## src/rtl/clk_div_multi.sv

```systemverilog
// Multi-channel programmable clock divider.
// Each channel emits a 50%-duty divided clock plus a one-cycle tick on its rising edge.
// Divisor, enable and restart are written over a shared address/data config bus.
module clk_div_multi #(
    parameter int unsigned NUM_CH  = 4,
    parameter int unsigned CNT_W   = 16,
    parameter int unsigned ADDR_W  = 4,
    parameter int unsigned DATA_W  = 8,
    parameter int unsigned DIV_RST = 1
) (
    input  logic              clk,
    input  logic              rst,
    input  logic              c_valid,
    input  logic [ADDR_W-1:0] c_addr,
    input  logic [DATA_W-1:0] c_data,
    output logic              c_ready,
    output logic              c_err,
    output logic [NUM_CH-1:0] clk_out,
    output logic [NUM_CH-1:0] tick
);

    localparam int unsigned CH_W   = ADDR_W - 2;
    localparam int unsigned NCH_MAX = 1 << CH_W;

    localparam logic [1:0] REG_LO   = 2'd0;
    localparam logic [1:0] REG_HI   = 2'd1;
    localparam logic [1:0] REG_CTRL = 2'd2;
    localparam logic [1:0] REG_RSVD = 2'd3;

    logic              accept_c;
    logic [CH_W-1:0]   ch_sel_c;
    logic [1:0]        reg_sel_c;
    logic [NCH_MAX-1:0] ch_ok_c;

    assign accept_c  = c_valid && c_ready;
    assign ch_sel_c  = c_addr[ADDR_W-1:2];
    assign reg_sel_c = c_addr[1:0];

    // Table of which channel slots in the address space are populated.
    for (genvar g = 0; g < NCH_MAX; g++) begin : g_ch_ok
        if (g < NUM_CH) begin : g_present
            assign ch_ok_c[g] = 1'b1;
        end else begin : g_absent
            assign ch_ok_c[g] = 1'b0;
        end
    end

    // Handshake: one accept, then one bubble; flag writes to absent channels or reserved reg.
    always_ff @(posedge clk or posedge rst) begin
        if (rst) begin
            c_ready <= 1'b1;
            c_err   <= 1'b0;
        end else begin
            c_ready <= !accept_c;
            c_err   <= accept_c && (!ch_ok_c[ch_sel_c] || (reg_sel_c == REG_RSVD));
        end
    end

    for (genvar i = 0; i < NUM_CH; i++) begin : g_ch
        logic [CNT_W-1:0]  cnt;
        logic [CNT_W-1:0]  div_act;
        logic [CNT_W-1:0]  div_shad;
        logic [DATA_W-1:0] lo_stage;
        logic              en;
        logic              clk_q;
        logic              tick_q;

        logic sel_c;
        logic wr_lo_c;
        logic wr_hi_c;
        logic wr_ctrl_c;
        logic wrap_c;

        assign sel_c     = accept_c && (ch_sel_c == CH_W'(i));
        assign wr_lo_c   = sel_c && (reg_sel_c == REG_LO);
        assign wr_hi_c   = sel_c && (reg_sel_c == REG_HI);
        assign wr_ctrl_c = sel_c && (reg_sel_c == REG_CTRL);
        assign wrap_c    = (cnt == div_act);

        // Config registers: LO is staged so the divisor only moves on the HI write.
        always_ff @(posedge clk or posedge rst) begin
            if (rst) begin
                lo_stage <= '0;
                div_shad <= CNT_W'(DIV_RST);
                en       <= 1'b1;
            end else begin
                if (wr_lo_c) begin
                    lo_stage <= c_data;
                end
                if (wr_hi_c) begin
                    div_shad <= CNT_W'({c_data, lo_stage});
                end
                if (wr_ctrl_c) begin
                    en <= c_data[0];
                end
            end
        end

        // Counter and output phase: divisor only commits at a wrap, restart or while idle.
        always_ff @(posedge clk or posedge rst) begin
            if (rst) begin
                cnt     <= '0;
                div_act <= CNT_W'(DIV_RST);
                clk_q   <= 1'b0;
                tick_q  <= 1'b0;
            end else if (!en || (wr_ctrl_c && !c_data[0])) begin
                cnt     <= '0;
                div_act <= div_shad;
                clk_q   <= 1'b0;
                tick_q  <= 1'b0;
            end else if (wr_ctrl_c && c_data[1]) begin
                cnt     <= '0;
                div_act <= div_shad;
                clk_q   <= 1'b0;
                tick_q  <= 1'b0;
            end else if (wrap_c) begin
                cnt     <= '0;
                div_act <= div_shad;
                clk_q   <= !clk_q;
                tick_q  <= !clk_q;
            end else begin
                cnt     <= cnt + CNT_W'(1);
                tick_q  <= 1'b0;
            end
        end

        assign clk_out[i] = clk_q;
        assign tick[i]    = tick_q;
    end

endmodule
```

## config.mk

```make
export PLATFORM = asap7
export DESIGN_NAME = clk_div_multi
export DESIGN_NICKNAME = d
export VERILOG_FILES = /design/src/rtl/clk_div_multi.sv
export SDC_FILE = /design/constraint.sdc
export NUM_CORES = 1
export LEC_CHECK = 0
export ABC_AREA = 1
export BUFFER_PORTS_ARGS = -buffer_cell BUFx2_ASAP7_75t_R
export CAP_MARGIN = 30
export CORE_MARGIN = 1.2
export CORE_UTILIZATION = 36
export CORNER = TC
export CTS_CLUSTER_DIAMETER = 40
export DETAILED_ROUTE_END_ITERATION = 10
export GPL_TIMING_DRIVEN = 0
export SLEW_MARGIN = 20
export SYNTH_ARGS = -nofsm -noshare
export SYNTH_HDL_FRONTEND = slang
export SYNTH_SLANG_ARGS = --single-unit
```

## constraint.sdc

```tcl
# times in ps, capacitances in fF
create_clock -name clk -period 1260 [get_ports clk]
set_input_delay 63 -clock clk [delete_from_list [all_inputs] [get_ports clk]]
set_output_delay 63 -clock clk [all_outputs]
set_load 5 [all_outputs]
```

## asap7_excerpts/config.mk

```make
# Some lines of asap7/config.mk
# A value set with ?= is a default, which the design's own settings replace.
export DONT_USE_CELLS          = *x1p*_ASAP7* *xp*_ASAP7*
export DONT_USE_CELLS          += SDF* ICG*
export MIN_ROUTING_LAYER       ?= M2
export MIN_CLK_ROUTING_LAYER   ?= M4
export MAX_ROUTING_LAYER       ?= M7
```

## asap7_excerpts/tech.lef

```lef
# Some lines of asap7/lef/asap7_tech_1x_201209.lef
LAYER M1
  TYPE ROUTING ;
  DIRECTION VERTICAL ;
  PITCH 0.036 ;
  WIDTH 0.018 ;
END M1
LAYER M2
  TYPE ROUTING ;
  DIRECTION HORIZONTAL ;
  WIDTH 0.018 ;
  PITCH 0.045 0.036 ;
END M2
LAYER M3
  TYPE ROUTING ;
  DIRECTION VERTICAL ;
  PITCH 0.036 ;
  WIDTH 0.018 ;
END M3
LAYER M4
  TYPE ROUTING ;
  DIRECTION HORIZONTAL ;
  PITCH 0.048 ;
  WIDTH 0.024 ;
END M4
LAYER M5
  TYPE ROUTING ;
  DIRECTION VERTICAL ;
  PITCH 0.048 ;
  WIDTH 0.024 ;
END M5
LAYER M6
  TYPE ROUTING ;
  DIRECTION HORIZONTAL ;
  PITCH 0.064 ;
  WIDTH 0.032 ;
END M6
LAYER M7
  TYPE ROUTING ;
  DIRECTION VERTICAL ;
  PITCH 0.064 ;
  WIDTH 0.032 ;
  TYPE ROUTING ;
  DIRECTION VERTICAL ;
END M7
# Some lines of asap7/lef/asap7sc7p5t_28_R_1x_220121a.lef
SITE asap7sc7p5t
  CLASS CORE ;
  SIZE 0.054 BY 0.270 ;
END asap7sc7p5t
```

## asap7_excerpts/setRC.tcl

```tcl
# Some lines of asap7/setRC.tcl
# Resistance in kohm and capacitance in fF, per um of wire. Final timing uses extracted values instead.
set_layer_rc -layer M2 -resistance 4.62311E-02 -capacitance 1.84542E-01
set_layer_rc -layer M3 -resistance 3.63251E-02 -capacitance 1.53955E-01
set_layer_rc -layer M4 -resistance 2.03083E-02 -capacitance 1.89434E-01
set_layer_rc -layer M5 -resistance 1.93005E-02 -capacitance 1.71593E-01
set_layer_rc -layer M6 -resistance 1.18619E-02 -capacitance 1.76146E-01
set_layer_rc -layer M7 -resistance 1.25311E-02 -capacitance 1.47030E-01
set_wire_rc -signal -resistance 3.23151E-02 -capacitance 1.73323E-01
set_wire_rc -clock -resistance 5.13971E-02 -capacitance 1.44549E-01
```

## asap7_excerpts/cells.lib

```liberty
/* Parts of the Liberty data used for synthesis and timing (excerpt, values as in the source).
   Cells: for some kinds of gate, the type with the most total area after synthesis (run 1). Some
   cells of the worst setup path after layout (run 1) are included. Delay tables are given for some
   arcs of that path, cut to the rows and columns near its slews and loads. Where several tables fit
   an arc's edges, the slowest sets its delay; tables that set no delay on this path are left out.
   The other tables are samples, cut to their first index points. Units and nominal conditions, the
   same in each file, are given once. Other cells, attributes and tables are omitted. */
/* asap7/lib/NLDM/asap7sc7p5t_AO_RVT_TT_nldm_211120.lib.gz */
library (asap7sc7p5t_AO_RVT_TT_nldm_211120) {
  delay_model : table_lookup;
  capacitive_load_unit (1,ff);
  leakage_power_unit : "1pW";
  time_unit : "1ps";
  voltage_unit : "1V";
  input_threshold_pct_fall : 50;
  input_threshold_pct_rise : 50;
  nom_temperature : 25;
  nom_voltage : 0.7;
  output_threshold_pct_fall : 50;
  output_threshold_pct_rise : 50;
  slew_lower_threshold_pct_fall : 10;
  slew_lower_threshold_pct_rise : 10;
  slew_upper_threshold_pct_fall : 90;
  slew_upper_threshold_pct_rise : 90;
  operating_conditions (PVT_0P7V_25C) {
    process : 1;
    temperature : 25;
    voltage : 0.7;
  }
  lu_table_template (delay_template_7x7_x1) {
    variable_1 : input_net_transition;
    variable_2 : total_output_net_capacitance;
  }
  cell (AOI21x1_ASAP7_75t_R) {
    area : 0.11664;
    pin (Y) {
      direction : output;
      function : "(!A1 * !B) + (!A2 * !B)";
      max_capacitance : 23.04;
      timing () {
        related_pin : "B";
        timing_sense : negative_unate;
        timing_type : combinational;
        when : "(A1 * !A2)";
        cell_rise (delay_template_7x7_x1) {
          index_1 ("20, 40");
          index_2 ("2.88, 5.76, 11.52");
          values ( \
            "23.5692, 34.8207, 57.2122", \
            "30.0869, 41.5055, 63.7484" \
          );
        }
      }
    }
    pin (A1) {
      direction : input;
      capacitance : 1.11252;
      rise_capacitance : 1.09883;
      fall_capacitance : 1.11252;
    }
    pin (A2) {
      direction : input;
      capacitance : 0.963289;
      rise_capacitance : 0.963289;
      fall_capacitance : 0.962465;
    }
    pin (B) {
      direction : input;
      capacitance : 1.13437;
      rise_capacitance : 1.13437;
      fall_capacitance : 1.1324;
    }
  }
}
/* asap7/lib/NLDM/asap7sc7p5t_INVBUF_RVT_TT_nldm_220122.lib.gz */
library (asap7sc7p5t_INVBUF_RVT_TT_nldm_211120) {
  lu_table_template (delay_template_7x7_x1) {
    variable_1 : input_net_transition;
    variable_2 : total_output_net_capacitance;
  }
  cell (BUFx3_ASAP7_75t_R) {
    area : 0.08748;
    pin (Y) {
      direction : output;
      function : "A";
      max_capacitance : 92.16;
      timing () {
        related_pin : "A";
        timing_sense : positive_unate;
        timing_type : combinational;
        cell_rise (delay_template_7x7_x1) {
          index_1 ("80, 160");
          index_2 ("2.88, 5.76, 11.52");
          values ( \
            "35.2581, 39.5581, 47.4627", \
            "44.8229, 49.3642, 57.2867" \
          );
        }
      }
    }
    pin (A) {
      direction : input;
      capacitance : 0.62959;
      rise_capacitance : 0.62959;
      fall_capacitance : 0.629566;
    }
  }
}
/* asap7/lib/NLDM/asap7sc7p5t_OA_RVT_TT_nldm_211120.lib.gz */
library (asap7sc7p5t_OA_RVT_TT_nldm_211120) {
  lu_table_template (delay_template_7x7_x1) {
    variable_1 : input_net_transition;
    variable_2 : total_output_net_capacitance;
  }
  cell (OAI21x1_ASAP7_75t_R) {
    area : 0.11664;
    leakage_power () {
      value : 140.085;
    }
    pin (Y) {
      direction : output;
      function : "(!A1 * !A2) + (!B)";
      max_capacitance : 46.08;
      timing () {
        related_pin : "A2";
        timing_sense : negative_unate;
        timing_type : combinational;
        cell_fall (delay_template_7x7_x1) {
          index_1 ("40, 80, 160");
          index_2 ("1.44, 2.88, 5.76");
          values ( \
            "16.9359, 21.9755, 30.9006", \
            "21.7487, 28.0838, 38.6772", \
            "27.8013, 36.4449, 50.1675" \
          );
        }
      }
    }
    pin (A1) {
      direction : input;
      capacitance : 1.1124;
      rise_capacitance : 1.1124;
      fall_capacitance : 1.09705;
    }
    pin (A2) {
      direction : input;
      capacitance : 0.952497;
      rise_capacitance : 0.952497;
      fall_capacitance : 0.952422;
    }
    pin (B) {
      direction : input;
      capacitance : 1.25069;
      rise_capacitance : 1.24855;
      fall_capacitance : 1.25069;
    }
  }
}
/* asap7/lib/NLDM/asap7sc7p5t_SEQ_RVT_TT_nldm_220123.lib */
library (asap7sc7p5t_SEQ_RVT_TT_nldm_220123) {
  lu_table_template (delay_template_7x7) {
    variable_1 : input_net_transition;
    variable_2 : total_output_net_capacitance;
  }
  power_lut_template (passive_power_template_7x1) {
    variable_1 : input_transition_time;
  }
  cell (DFFASRHQNx1_ASAP7_75t_R) {
    area : 0.37908;
    leakage_power () {
      value : 288.555;
    }
    pin (QN) {
      direction : output;
      function : "IQN";
      max_capacitance : 46.08;
      timing () {
        related_pin : "CLK";
        timing_sense : non_unate;
        timing_type : rising_edge;
        cell_rise (delay_template_7x7) {
          index_1 ("5, 10, 20");
          index_2 ("1.44, 2.88, 5.76, 11.52");
          values ( \
            "56.4726, 65.0016, 79.1087, 103.387", \
            "58.1956, 66.7304, 80.8384, 105.117", \
            "61.5683, 70.0939, 84.197, 108.496" \
          );
        }
      }
    }
    pin (CLK) {
      direction : input;
      capacitance : 0.462899;
      rise_capacitance : 0.462899;
      fall_capacitance : 0.461096;
      internal_power () {
        when : "(!D * !RESETN * !SETN * !QN)";
        rise_power (passive_power_template_7x1) {
          index_1 ("5, 10, 20");
          values ( \
            "0.267014, 0.264108, 0.259228" \
          );
        }
      }
    }
    pin (D) {
      direction : input;
      capacitance : 0.561679;
      rise_capacitance : 0.561679;
      fall_capacitance : 0.558755;
    }
    pin (RESETN) {
      direction : input;
      capacitance : 0.73979;
      rise_capacitance : 0.73979;
      fall_capacitance : 0.737324;
    }
    pin (SETN) {
      direction : input;
      capacitance : 1.07945;
      rise_capacitance : 1.07724;
      fall_capacitance : 1.07945;
    }
    ff (IQN,IQNN) {
      clear : "!SETN";
      clocked_on : "CLK";
      next_state : "!D";
      preset : "!RESETN";
    }
  }
}
/* asap7/lib/NLDM/asap7sc7p5t_SIMPLE_RVT_TT_nldm_211120.lib.gz */
library (asap7sc7p5t_SIMPLE_RVT_TT_nldm_211120) {
  power_lut_template (power_template_7x7_x1) {
    variable_1 : input_transition_time;
    variable_2 : total_output_net_capacitance;
  }
  cell (NAND2x1_ASAP7_75t_R) {
    area : 0.08748;
    leakage_power () {
      value : 91.2355;
    }
    pin (Y) {
      direction : output;
      function : "(!A) + (!B)";
      max_capacitance : 46.08;
      internal_power () {
        related_pin : "B";
        rise_power (power_template_7x7_x1) {
          index_1 ("5, 10");
          index_2 ("0.72, 1.44, 2.88");
          values ( \
            "0.193895, 0.201608, 0.207855", \
            "0.186267, 0.19231, 0.1993" \
          );
        }
      }
    }
    pin (A) {
      direction : input;
      capacitance : 0.990183;
      rise_capacitance : 0.990183;
      fall_capacitance : 0.953971;
    }
    pin (B) {
      direction : input;
      capacitance : 0.990331;
      rise_capacitance : 0.988843;
      fall_capacitance : 0.990331;
    }
  }
  cell (NOR2x1_ASAP7_75t_R) {
    area : 0.08748;
    leakage_power () {
      value : 82.0628;
    }
    pin (Y) {
      direction : output;
      function : "(!A * !B)";
      max_capacitance : 46.08;
    }
    pin (A) {
      direction : input;
      capacitance : 1.00136;
      rise_capacitance : 0.963743;
      fall_capacitance : 1.00136;
    }
    pin (B) {
      direction : input;
      capacitance : 1.01718;
      rise_capacitance : 1.01718;
      fall_capacitance : 1.01471;
    }
  }
  cell (XOR2x2_ASAP7_75t_R) {
    area : 0.16038;
    leakage_power () {
      value : 239.295;
    }
    pin (Y) {
      direction : output;
      function : "(A * !B) + (!A * B)";
      max_capacitance : 92.16;
    }
    pin (A) {
      direction : input;
      capacitance : 0.920837;
      rise_capacitance : 0.839147;
      fall_capacitance : 0.920837;
    }
    pin (B) {
      direction : input;
      capacitance : 0.972031;
      rise_capacitance : 0.972031;
      fall_capacitance : 0.964337;
    }
  }
}
```

Yosys cells after proc, flatten, opt, wreduce, memory -nomap -nowiden
Index checks and enable logic that the tools add are counted.
{ "totals": {"reg_bits": 238, "latchBits": 0, "ramBits": 0, "rom_bits": 0, "input_bits": 15, "output_inout_bits": 10, "word_cells": 143, "memories": 0} }
{ "classes": {"add_sub_neg": 4, "mul": 0, "div": 0, "order_cmp": 1, "n_eq_ne": 10, "shifts": 0, "n_mux": 50, "bitwise_logic": 0, "reduce_logical": 48} }
{ "op_table": {"columns": ["operator", "n"], "rows": [
  ["16-bit two-way mux", 24],
  ["16-bit by 1-bit adder with 16-bit output (second input constant)", 4],
  ["16-bit == test", 4],
  ["1-bit logical AND", 26],
  ["1-bit two-way mux", 25],
  ["3-bit nonzero test", 4],
  ["1-bit zero test", 11],
  ["2-bit == test (second input constant)", 4],
  ["1-bit logical OR", 5],
  ["2-bit by 1-bit == test with 1-bit output (second input constant)", 2],
  ["2-bit zero test", 2],
  ["2-bit by 3-bit < comparator with 1-bit output (second input constant)", 1],
  ["1-bit binary-select mux with 2-bit select", 1]
]} }

Longest topological paths before layout
Gate-level depths: netlist (run 1).
{ "depth": {"depth_word": 6, "mapped_depth": 10, "ltp_nobuf": 7} }

Worst setup path after synthesis (run 1)
No wires, ideal clock.
{ "synth_path": {"path_type": "register to register", "start": "reg g_ch[2].cnt[9]", "end": "reg g_ch[2].clk_q", "setup_time_ps": 21.9, "arrival_ps": 264.6, "t_required_ps": 1238.1, "slack_ps": 973.5, "stages_incl_launch_ff": 9, "n_path_buf": 1, "period_less_slack_ps": 286.5, "cell_sequence": "DFFASRHQNx1 XOR2x2 NOR2x1 NAND2x1 NOR2x1 AOI21x1 BUFx3 NAND2x1 NAND2x1"} }
{ "synth_between": {"elab_chain_cells": 2} }
{ "synth_rtl": {"columns": ["item", "line_no", "rtl"], "rows": [
  ["start: declaration", "60", "logic [CNT_W-1:0] cnt;"],
  ["start signal: assignment", "122", "cnt <= cnt + CNT_W'(1);"],
  ["16-bit == test", "78", "assign wrap_c = (cnt == div_act);"],
  ["3-bit nonzero test (no line)", null, null],
  ["end signal: assignment", "119", "clk_q <= !clk_q;"],
  ["end: declaration", "65", "logic clk_q;"]
]} }
Every way passes these cells.
A chain may end at the register's enable or synchronous reset.

Worst setup path in the final report (run 1)
{ "layout_path": {"start": "reg c_ready", "end": "reg g_ch[2].div_act[15]"} }
{ "layout_between": {"elab_chain_cells": 6, "elab_cells_between_ends": 9, "classes_between": "mux (2); reduce/logical (7)"} }
{ "layout_rtl": {"columns": ["item", "line_no", "rtl"], "rows": [
  ["start: declaration", "16", "output logic c_ready,"],
  ["start signal: assignment", "54", "c_ready <= !accept_c;"],
  ["1-bit logical AND *", "35", "assign accept_c = c_valid && c_ready;"],
  ["1-bit logical AND *", "74", "assign sel_c = accept_c && (ch_sel_c == CH_W'(i));"],
  ["1-bit logical AND *", "77", "assign wr_ctrl_c = sel_c && (reg_sel_c == REG_CTRL);"],
  ["1-bit logical AND (on tied branches)", "111, 106", null],
  ["16-bit two-way mux / 1-bit logical OR (equally long branches)", "111, 106", null],
  ["16-bit two-way mux / 3-bit nonzero test (equally long branches)", null, null],
  ["end signal: assignment", "108", "div_act <= div_shad;"],
  ["end signal: assignment", "113", "div_act <= div_shad;"],
  ["end signal: assignment", "118", "div_act <= div_shad;"],
  ["end: declaration", "61", "logic [CNT_W-1:0] div_act;"]
]} }
Mark *: on every way between the ends. The rest lies on a longest branch, timed or not.

Cells and area after synthesis (run 1), for the excerpt's cell types
{ "synth_cells_by_type": {"columns": ["lib_cell", "n", "area_um2"], "rows": [
  ["DFFASRHQNx1", 238, 90.221],
  ["NAND2x1", 260, 22.745],
  ["NOR2x1", 186, 16.271],
  ["XOR2x2", 95, 15.236],
  ["OAI21x1", 79, 9.215],
  ["AOI21x1", 16, 1.866],
  ["BUFx3", 19, 1.662],
  ["types not in the excerpt (18)", 513, 43.448],
  ["all cells", 1406, 200.665]
]} }

Cell delays on the worst setup path of the routed design (run 1)
With extracted wires. A load is pins plus wire; the timer also models wire resistance, so a delay can differ from the table's value at that load.
{ "layout_launch": {"path_type": "register to register", "launch_clock_arrival_ps": 84.9} }
{ "layout_path_arcs": {"columns": ["lib_cell", "pins", "edge_in_out", "wire_delay_in_ps", "input_slew_ps", "load_fF", "cell_delay_ps", "out_arrival_ps"], "rows": [
  ["DFFASRHQNx1", "CLK to QN", "rise to rise", 0.0, 16.8, 2.89, 68.8, 153.8],
  ["NOR2x2", "A to Y", "rise to fall", 0.5, 39.9, 12.11, 36.4, 190.6],
  ["NAND3x1", "C to Y", "fall to rise", 4.0, 55.7, 2.80, 41.0, 235.6],
  ["OAI21x1", "A2 to Y", "rise to fall", 0.2, 44.7, 2.70, 21.8, 257.6],
  ["AOI21x1", "B to Y", "fall to rise", 0.7, 28.1, 11.19, 58.0, 316.3],
  ["BUFx3", "A to Y", "rise to rise", 1.4, 106.9, 8.52, 45.9, 363.6],
  ["NAND2x1", "B to Y", "rise to fall", 1.0, 32.7, 0.98, 13.2, 377.8],
  ["NAND2x1", "A to Y", "fall to rise", 0.1, 15.0, 0.64, 13.6, 391.4]
]} }
{ "layout_path_end": {"arrival_ps": 391.5, "t_required_ps": 1321.4, "slack_ps": 929.9} }

==> key figures, run 1 <==
Clock network
  – CTS Buffer Depth: 3
  – Clock sinks: 238
  – CTS Buf Count: 16
  – Root Driver: BUFx8
  – H-Tree Depth: 1
  – Clock latency on the worst-skew pair: 85 ps
  – Setup Buffers After CTS: 0
  – CTS tree: done
  – Gates resized, CTS repair: 0
  – CTS clk-pin slew, worst paths: 17 ps

Floorplanning
  – Die footprint: around 680 µm²
  – Die span in y: about 26 µm
  – Core ar.: 547 µm²
  – IO Count: 25
  – DIE WIDTH: 26.0 µm
  – FP Rows: 86
  – Initial Util: 36.7%

Outcome
  – Outcome: finished, final reports clean

Drt
  – DR iter-0 viols: roughly 220
  – DR vias: 11400
  – Routed wl M3: 1610 µm
  – DR DRC count: 0
  – Antenna-violating nets left: 0
  – Wl on M2: around 1400 µm
  – Drt pass-1 iters: 4
  – Vias per cell: 6.06
  – DR WL/cell: 1.71 µm
  – M4 WL post-DR: roughly 160 µm
  – Final WL: ~3200 µm

Layout
  – Multi-input logic area: just under 100 µm²
  – Register area: 90.2 µm²
  – # diodes: 0
  – Layout area overhead: 12.8%
  – Final instance area: 226 µm²
  – Core Util, Final: 41.4%
  – FILL cells: 2636
  – Layout cell share with drive strength beyond 1: roughly 22%
  – NumNets Final: 1707

Synthesis
  – Avg Cell Area, Syn: around 0.14 µm²
  – Cell with the most instances after synthesis: NAND2x1
  – Cells after synthesis: 1406
  – Yosys top cell area share: 45.0%
  – Top cells by count, synth: NAND2x1, DFFASRHQNx1, INVx1
  – Synthesized area: roughly 200 µm²
  – Area contributors post-synth: DFFASRHQNx1, NAND2x1, NOR2x1
  – Sequential element share of the synthesized area: 45.0%
  – Post-synth top flop: DFFASRHQNx1
  – Synth Warn #: 1
  – Synth cell types: 25
  – Seq cells post-synth: 238
  – Most area-hungry cell type in the Yosys netlist: DFFASRHQNx1
  – Post-synth ARST share: 100%

STA
  – RSZ-0062 raised after global routing: no
  – WHS: 8.59 ps
  – Worst-Margin Slew: around 110 ps
  – Relative slew slack: 66.6%
  – Final WS setup: 930 ps
  – Final Setup Violations: 0
  – Post-Route Skew: 8.62 ps
  – Post-layout min period: 330 ps
  – Final hold viol count: 0
  – Fmax: 3.03 GHz
  – Fin Setup TNS: 0 ps
  – Count of pins over their slew limit: 0
  – Fin crit share: 26.2%

GRT
  – First-pass GRT wire length: roughly 5400 µm
  – Number of global-route vias before repair: 10900
  – Largest net degree at the start of global routing: 44
  – Overflow after GRT: 0
  – Gr usage total: under 10%

Setup path
  – Worst EP required: 1321 ps
  – Number of cells on the worst reg-to-reg path: 7
  – Worst r2r src: c_ready
  – CP top delay family: simple AND/OR/NAND/NOR gates
  – Capturing point of the worst reg2reg path: g_ch[2].div_act[15]
  – Largest stage delay, worst path: 69 ps
  – Buf/Inv on CP: 1
  – Worst Path Max Fanout: 10
  – CP Capture Type: flop
  – CP startpoint kind: flop
  – CP arrival: 391 ps
  – CP max stage cell: DFFASRHQNx1
  – Crit path cell chain: NOR2x2 > NAND3x1 > OAI21x1 > AOI21x1 > BUFx3 > NAND2x1 > NAND2x1
  – Setup Crit Path Kind: reg -> reg
  – R2R setup slack: 930 ps
  – Critical path's most frequent cell: NAND2x1

Placed design
  – Port Buf Inserts: 24
  – Dpl ws: 915 ps
  – Final GP Congestion: 0.532
  – DPL Wire Length: 2360 µm
  – DP Area: roughly 220 µm²

Power and ir drop
  – Peak VDD IR: 1.07 mV
  – Leak: 0.148 µW
  – PwrDens: 3140 mW/mm²

Worst hold path
  – Hold crit path type: in -> async

Flow run
  – # Max-Cap Violations: 0
-- worst reg2reg max path, stage delays in order, from the launching register on --
cell	delay, ps
DFFASRHQNx1	69
NOR2x2	37
NAND3x1	45
OAI21x1	22
AOI21x1	59
BUFx3	47
NAND2x1	14
NAND2x1	14
-- cell families after synthesis --
logic type                count (synthesis)  share of synthesized area (%)
and+or+nand+nor                         540                           24.4
buffers and inverters                   250                           6.54
DFF                                     238                           45.0
AOI/OAI and AO/OA                       212                           10.9
xor gates and xnor gates                165                           13.2
other                                     1                         0.0218
-- layout by cell type, fill, tap and decap left out, types with 49 or more instances in the layout --
cell type / n
TIEHIx1: 238
AO21x1: 80
AND2x2: 49
NOR2x1: 186
OAI21x1: 79
BUFx2: 57
NAND2x1: 260
DFFASRHQNx1: 238
XNOR2x2: 70
XOR2x2: 95
INVx1: 192
-- how the worst max path moves through the flow --
stage	from	end	slack, ps	cells after the start
after global placement	rst	g_ch[2].div_act[0]	-74	2
after CTS	c_ready	g_ch[2].clk_q	934	7
after global routing	c_ready	g_ch[2].div_act[15]	919	7
after detailed placement	c_data[0]	g_ch[2].clk_q	915	8
final	c_ready	g_ch[2].div_act[15]	930	7
after floorplan	rst	c_ready	273	1
-- stage by stage --
step	power, µW	instances
6_report	711	1874
5_1_grt	740	1874
4_1_cts	719	1874
3_5_place_dp	542	1845
3_3_place_gp	539	1839
2_1_floorplan	514	1643
-- report_power, final --
| group | total [µW] | switching, µW | internal, µW |
|---|---|---|---|
| combinational | 259 | 134 | 125 |
| sequential | 277 | 38.0 | 239 |
| clock | 175 | 82.8 | 92.5 |
| total | 711 | 255 | 456 |
-- layer usage --
layer	up-vias	share of wire [%]	global-route usage, %
M1	4562	-	-
M2	6492	43	14.5
M3	270	50	12.2
M4	36	5.1	0.939
M5	0	1.5	0.878
M6	0	0	0
M7	-	0	0
-- layout make-up --
type | instances | area share [%]
multi-input cells | 917 | 43.0
clock inverters | 7 | 0.264
flip-flops and latches | 238 | 39.9
well taps | 172 | 2.22
plain buffers | 53 | 1.96
inverters | 197 | 3.85
tie cells | 238 | 4.60
clock buffers | 21 | 2.40
repair buffers | 31 | 1.86
-- sequential cells by signal, indices dropped and copies added, names as in the netlist --
name,flops
g_ch.cnt,64
g_ch.div_act,64
g_ch.div_shad,64
g_ch.lo_stage,32
g_ch.clk_q,4
g_ch.en,4
g_ch.tick_q,4
c_err,1
c_ready,1
-- repair_timing --
| action | CTS | global route |
|---|---|---|
| hold buffers | 1 | 0 |
| hold endpoints to repair | 20 | 0 |
| setup endpoints to repair | 0 | 0 |
No activity file was read; power rests on OpenSTA's default activity.
==> run 2: changes to the inputs <==
clock period = 300 ps   (was 1260 ps; I/O delays follow)
==> run 2 against run 1 <==
Core utilization up 0.99 points; critical path depth grew 1; maximum frequency rose by 11%; die area is the same; combinational power rose to 4.3 times the previous value; sequential share of layout area fell by 0.94 points; first-iteration DRC count grew 15%; cell count up 3.1%.
==> key figures, run 2 (synthesized netlist as in run 1, its figures left out) <==
Power and ir drop
  – Peak VDD IR: 4.75 mV (+340%)
  – Total Power: 3040 µW (+330%)
  – PwrDens: 13100 mW/mm² (+320%)
  – Leak: 0.155 µW (+4.6%)

Floorplanning
  – IO Count: 25 (unchanged)
  – Die span in y: 26.0 µm (unchanged)
  – Die footprint: 676 µm² (unchanged)
  – DIE WIDTH: 26.0 µm (unchanged)
  – FP Rows: 86 (unchanged)
  – Initial Util: 36.7% (unchanged)
  – Core ar.: 547 µm² (unchanged)

Setup path
  – Worst EP required: 362 ps (-959 ps)
  – CP max stage cell: DFFASRHQNx1
  – Setup Crit Path Kind: reg -> reg
  – Buf/Inv on CP: 3 (+2)
  – Worst Path Max Fanout: 10 (unchanged)
  – CP Capture Type: flop
  – CP startpoint kind: flop
  – CP arrival: 359 ps (-33 ps)
  – Crit path cell chain: BUFx3 > NOR2x2 > NAND3x1 > OAI21x1 > BUFx3 > BUFx4f > OAI21x1 > NAND2x1
  – Largest stage delay, worst path: 74 ps (+6 ps)
  – CP top delay family: buffers and inverters

STA
  – Count of pins over their slew limit: 0 (unchanged)
  – Final Setup Violations: 0 (unchanged)
  – Final WS setup: 3.11 ps (-927 ps)
  – Post-Route Skew: 8.68 ps (+0.0652 ps)
  – Fmax: 3.37 GHz (+11%)
  – Worst-Margin Slew: 143 ps (+36.4 ps)
  – Relative slew slack: 55.2% (-11 points)
  – RSZ-0062 raised after global routing: yes
  – Fin Setup TNS: 0 ps (unchanged)
  – Post-layout min period: 297 ps (-33.2 ps)
  – Fin crit share: 99.0% (+73 points)
  – Final hold viol count: 0 (unchanged)

Placed design
  – DPL Wire Length: 2320 µm (-1.8%)
  – Port Buf Inserts: 24 (unchanged)
  – Dpl ws: -19.9 ps (-935 ps)
  – Placed insts: 1841 (-0.22%)
  – Final GP Congestion: 0.536 (+0.75%)

Layout
  – Top Registers: g_ch.cnt x64, g_ch.div_act x64, g_ch.div_shad x64
  – Layout area overhead: 15.5%
  – FILL cells: 2656 (+0.76%)
  – NumNets Final: 1766 (+3.5%)
  – Commonest non-fill, non-tap cell in the layout: NAND2x1
  – # diodes: 0 (unchanged)
  – Most frequent cells in the layout: NAND2x1, DFFASRHQNx1, TIEHIx1
  – Non-filler cells, final: 1933 (+3.1%)
  – Layout cell share with drive strength beyond 1: 25.0% (+3.1 points)

Clock network
  – Clock latency on the worst-skew pair: 87 ps (+2 ps)
  – CTS tree: done
  – CTS clk-pin slew, worst paths: 19 ps (+3 ps)
  – H-Tree Depth: 1 (unchanged)
  – CTS Buf Count: 16 (unchanged)
  – Clock sinks: 238 (unchanged)
  – CTS Buffer Depth: 3 (unchanged)
  – Root Driver: BUFx8

Drt
  – Vias per cell: 6.09 (+0.40%)
  – DR vias: 11800 (+3.6%)
  – Drt pass-1 iters: 4 (unchanged)
  – DR DRC count: 0 (unchanged)
  – DR WL/cell: 1.74 µm (+1.8%)
  – Final WL: 3360 µm (+5.0%)
  – Antenna-violating nets left: 0 (unchanged)
  – DR iter-0 viols: 249 (+15%)

GRT
  – Gr usage total: 6.08% (+0.21 points)
  – Number of global-route vias before repair: 11100 (+1.2%)
  – Grt M2 use: 14.9% (+0.39 points)
  – Global Route M4 Usage: 1.08% (+0.14 points)
  – Overflow after GRT: 0 (unchanged)
  – Busiest grt layer: M2
  – Largest net degree at the start of global routing: 81 (+84%)
  – Grt M3 use: 12.6% (+0.43 points)
  – First-pass GRT wire length: 5480 µm (+2.4%)

Outcome
  – Outcome: finished, final reports clean

Worst hold path
  – Hold crit path type: in -> reg

Flow run
  – # Max-Cap Violations: 0 (unchanged)
run 2: worst paths after layout:
kind	endpoint	start	slack [ps]	cells past startpoint
min in group asynchronous	g_ch[0].div_act[0]	rst	12	6
min	g_ch[2].lo_stage[0]	c_data[0]	3	4
max in group asynchronous	g_ch[1].div_act[0]	rst	137	8
min reg2reg	g_ch[1].div_act[10]	g_ch[1].div_shad[10]	59	3
max reg2reg	g_ch[2].div_act[6]	c_ready	3	8
max	g_ch[2].div_act[6]	c_ready	3	8
run 2: final cells by class:
| cell class | count | area [µm²] | area share [%] |
|---|---|---|---|
| Tie cell | 238 | 10.4 | 4.49 |
| Inverter | 197 | 8.85 | 3.82 |
| Timing Repair Buffer | 90 | 7.76 | 3.35 |
| Tap cell | 172 | 5.02 | 2.16 |
| Multi-Input combinational cell | 918 | 98.0 | 42.3 |
| Buffer | 52 | 4.69 | 2.03 |
| Clock buffer | 22 | 5.85 | 2.52 |
| Clock inverter | 6 | 0.991 | 0.428 |
| Sequential cell | 238 | 90.2 | 38.9 |
run 2: metrics by stage:
stage	hold slack [ps]	util, %	area (µm²)
3_3_place_gp	52.4	39.8	218
5_1_grt	1.01	42.4	232
6_report	3.06	42.4	232
2_1_floorplan	17.3	-	211
4_1_cts	0.617	41.9	229
3_5_place_dp	44.7	40.0	219
run 2: layer usage:
metal  up-vias  routed length, µm
M1        4678                  -
M2        6707               1390
M3         341               1700
M4          38                213
M5           0                 50
M6           0                  0
M7           -                  0
run 2: repair_timing:
action	CTS	global route
setup endpoints to repair	74	110
pin swaps	1	3
hold buffers	38	1
cloned	1	0
setup buffers	4	21
hold endpoints to repair	142	1
run 2: power by group:
| part | switching (µW) | total [µW] | leakage [µW] | internal, µW |
|---|---|---|---|---|
| Sequential | 158 | 1160 | 0.0388 | 1000 |
| Clock | 353 | 772 | 0.00973 | 418 |
| Combinational | 573 | 1110 | 0.107 | 540 |
| Total | 1090 | 3040 | 0.155 | 1960 |
run 2: worst reg2reg max path: cells and delay by family, from the launching register on:
family          cells  stage delay [ps]
compound gates      2               39
buf+inv             3              109
simple gates        3               50
flops               1               74
==> run 3: changes to the inputs <==
ABC_AREA = unset   (was 1)
==> run 3 against run 2 <==
The run now ends with setup timing unresolved; wire length shrank 1.1%; die area fell by 10%; cell area fell by 8.1%; core utilization is 1.6 points higher; sequential share of layout area rose by 3.4 points; total power shrank 2.9%; global-route usage is 0.41 points higher; non-clock buffer count is 64 higher; critical path depth fell by 3; clock power is 9.5% lower; largest power group unchanged.
==> key figures, run 3 <==
Setup path
  – CP Capture Type: flop
  – Setup Crit Path Kind: reg -> reg
  – Worst r2r src: g_ch[1].cnt[1]
  – CP max stage cell: DFFASRHQNx1
  – Number of cells on the worst reg-to-reg path: 5 (-3)
  – CP arrival: 375 ps (+16 ps)
  – Critical path's most frequent cell: OR5x1
  – Worst setup path end: g_ch[1].cnt[15]
  – Worst EP required: 367 ps (+4 ps)
  – R2R setup slack: -8 ps (-11 ps)
  – CP startpoint kind: flop
  – Crit path cell chain: OR5x1 > OR5x1 > OR4x1 > XOR2x2 > AND2x2
  – Largest stage delay, worst path: 76 ps (+2 ps)
  – Capturing point of the worst reg2reg path: g_ch[1].cnt[15]
  – Worst Path Max Fanout: 5 (-5)
  – Crit. Startpoint: g_ch[1].cnt[1]

Drt
  – Drt pass-1 iters: 4 (unchanged)
  – M4 WL post-DR: 199 µm (-6.6%)
  – Uppermost layer routed: M5
  – DR vias: 11000 (-6.1%)
  – Final WL: 3320 µm (-1.1%)
  – Routed wl M3: 1670 µm (-1.8%)
  – Wl on M2: 1410 µm (+1.1%)
  – Antenna-violating nets left: 0 (unchanged)
  – DR DRC count: 0 (unchanged)
  – DR iter-0 viols: 221 (-11%)
  – Vias per cell: 6.70 (+10%)
  – DR WL/cell: 2.01 µm (+16%)

Clock network
  – Clock latency on the worst-skew pair: 83 ps (-3 ps)
  – CTS clk-pin slew, worst paths: 17 ps (-2 ps)
  – H-Tree Depth: 1 (unchanged)
  – CTS tree: done
  – Clock sinks: 238 (unchanged)
  – CTS Buffer Depth: 3 (unchanged)
  – Root Driver: BUFx8
  – CTS Buf Count: 15 (-1)

GRT
  – First-pass GRT wire length: 5310 µm (-3.1%)
  – Gr usage total: 6.50% (+0.41 points)
  – Number of global-route vias before repair: 10300 (-7.4%)
  – Overflow after GRT: 0 (unchanged)
  – Largest net degree at the start of global routing: 100 (+23%)

STA
  – WHS: 2.60 ps (-0.467 ps)
  – Count of pins over their slew limit: 0 (unchanged)
  – Fmax: 3.25 GHz (-3.6%)
  – RSZ-0062 raised after global routing: yes
  – Fin crit share: 103% (+3.7 points)
  – Final Setup Violations: 4 (+4)
  – Final WS setup: -8.11 ps (-11.2 ps)
  – Worst-Margin Slew: 236 ps (+92.7 ps)
  – Post-Route Skew: 8.21 ps (-0.470 ps)
  – Relative slew slack: 26.2% (-29 points)
  – Post-layout min period: 308 ps (+11.2 ps)
  – Final hold viol count: 0 (unchanged)

Floorplanning
  – Die span in y: 24.6 µm (-5.4%)
  – IO Count: 25 (unchanged)
  – DIE WIDTH: 24.6 µm (-5.4%)
  – FP Rows: 81 (-5.8%)
  – Core ar.: 484 µm² (-11%)
  – Initial Util: 36.7% (about the same)
  – Die footprint: 606 µm² (-10%)

Placed design
  – Port Buf Inserts: 23 (-4.2%)
  – DPL Wire Length: 2230 µm (-4.0%)
  – Placed insts: 1514 (-18%)
  – Final GP Congestion: 0.556 (+3.8%)
  – Dpl ws: -35.4 ps (-15.5 ps)

Layout
  – NumNets Final: 1496 (-15%)
  – Multi-input logic area: 75.8 µm² (-23%)
  – # diodes: 0 (unchanged)
  – Layout area overhead: 20.0%
  – FILL cells: 2313 (-13%)
  – Most frequent cells in the layout: DFFASRHQNx1, TIEHIx1, INVx1
  – Layout cell share with drive strength beyond 1: 37.6% (+13 points)
  – Register area: 90.2 µm² (unchanged)
  – Non-filler cells, final: 1649 (-15%)
  – Core Util, Final: 44.0% (+1.6 points)
  – Top Registers: g_ch.cnt x64, g_ch.div_act x64, g_ch.div_shad x64

Synthesis
  – Top cells by count, synth: DFFASRHQNx1, INVx1, OA21x2
  – Synthesized area: 178 µm² (-12%)
  – Yosys top cell area share: 50.8% (+5.9 points)
  – Sequential element share of the synthesized area: 50.8% (+5.9 points)
  – Cell with the most instances after synthesis: DFFASRHQNx1
  – Seq cells post-synth: 238 (unchanged)
  – Main combinational cell family by area after synthesis: compound AO/OA/AOI/OAI gates
  – Synth cell types: 30 (+20%)
  – Simple-gate portion of the synthesized area: 13.2% (-11 points)
  – Post-synthesis xor/xnor area fraction: 7.05% (-6.1 points)
  – Post-synth ARST share: 100% (unchanged)
  – Synth Warn #: 1 (unchanged)
  – Post-synthesis compound-gate area fraction: 22.1% (+11 points)
  – Post-synthesis adder-cell area fraction: 0% (unchanged)
  – Post-synth top flop: DFFASRHQNx1
  – Cells after synthesis: 1090 (-22%)
  – Avg Cell Area, Syn: 0.163 µm² (+14%)
  – Most area-hungry cell type in the Yosys netlist: DFFASRHQNx1
  – Area contributors post-synth: DFFASRHQNx1, AO211x2, OA21x2

Power and ir drop
  – Leak: 0.158 µW (+2.0%)
  – Peak VDD IR: 4.39 mV (-7.6%)
  – PwrDens: 13900 mW/mm² (+5.7%)
  – Total Power: 2960 µW (-2.9%)

Worst hold path
  – Hold crit path type: in -> reg

Outcome
  – Outcome: finished with violations
  – Failing checks: setup timing

Flow run
  – # Max-Cap Violations: 0 (unchanged)
run 3: cell types whose count changed in the layout (fill, tap and decap cells not counted), sizes merged, moves of 64 or more:
cell   delta
NAND2   -187
NOR2    -186
OA21     +98
XOR2     -81
BUF      +65
AO211    +64
OAI21    -64
run 3: area by class of cell:
type                    count  area share (%)
plain buffers              68            3.18
clock buffers              23            2.61
inverters                 150            3.16
multi-input cells         632            35.6
flip-flops and latches    238            42.4
well taps                 162            2.22
tie cells                 238            4.89
repair buffers            138            5.98
run 3: timing repair:
| action | CTS | global route |
|---|---|---|
| gates cloned | 0 | 1 |
| hold endpoints to repair | 142 | 0 |
| resized for setup | 23 | 14 |
| hold buffers | 34 | 0 |
| setup endpoints to repair | 83 | 83 |
| setup buffers | 46 | 30 |
| pin swaps | 27 | 17 |
run 3: how the worst min path moves through the flow:
stage / endpoint / cells past startpoint / from
floorplan: c_ready / 1 / c_valid
global placement: c_ready / 2 / c_valid
detailed placement: g_ch[0].cnt[1] / 2 / rst
CTS: g_ch[0].lo_stage[0] / 3 / c_data[0]
global route: g_ch[1].div_shad[8] / 3 / c_data[0]
finish: g_ch[1].lo_stage[0] / 3 / c_data[0]
run 3: cell families after synthesis:
kind of cell           Yosys count
flip-flops                     238
AND/OR/NAND/NOR                253
other                            1
AO/OA/AOI/OAI                  301
buffers and inverters          219
XOR/XNOR                        78
run 3: critical path: cells and delay by family, from the launching register on:
kind                      cells  cell delay, ps
DFF                           1              76
and+or+nand+nor               4             178
xor gates and xnor gates      1              37
run 3: report_power, final:
| part | switching (µW) | internal, µW |
|---|---|---|
| Clock | 317 | 382 |
| Combinational | 403 | 602 |
| Sequential | 148 | 1110 |
| Total | 868 | 2090 |
run 3: metal layers:
| layer | vias up | GRT usage, % |
|---|---|---|
| M6 | 0 | 0 |
| M4 | 40 | 1.05 |
| M7 | - | 0 |
| M5 | 0 | 0.797 |
| M1 | 4168 | - |
| M3 | 381 | 13.5 |
| M2 | 6454 | 16.3 |
run 3: per-stage QoR:
step           instance area [µm²]  setup TNS [ps]
6_report                       213           -20.2
5_1_grt                        213           -67.2
4_1_cts                        209           -86.3
3_5_place_dp                   196            -910
3_3_place_gp                   195           -1583
2_1_floorplan                  188           -58.4
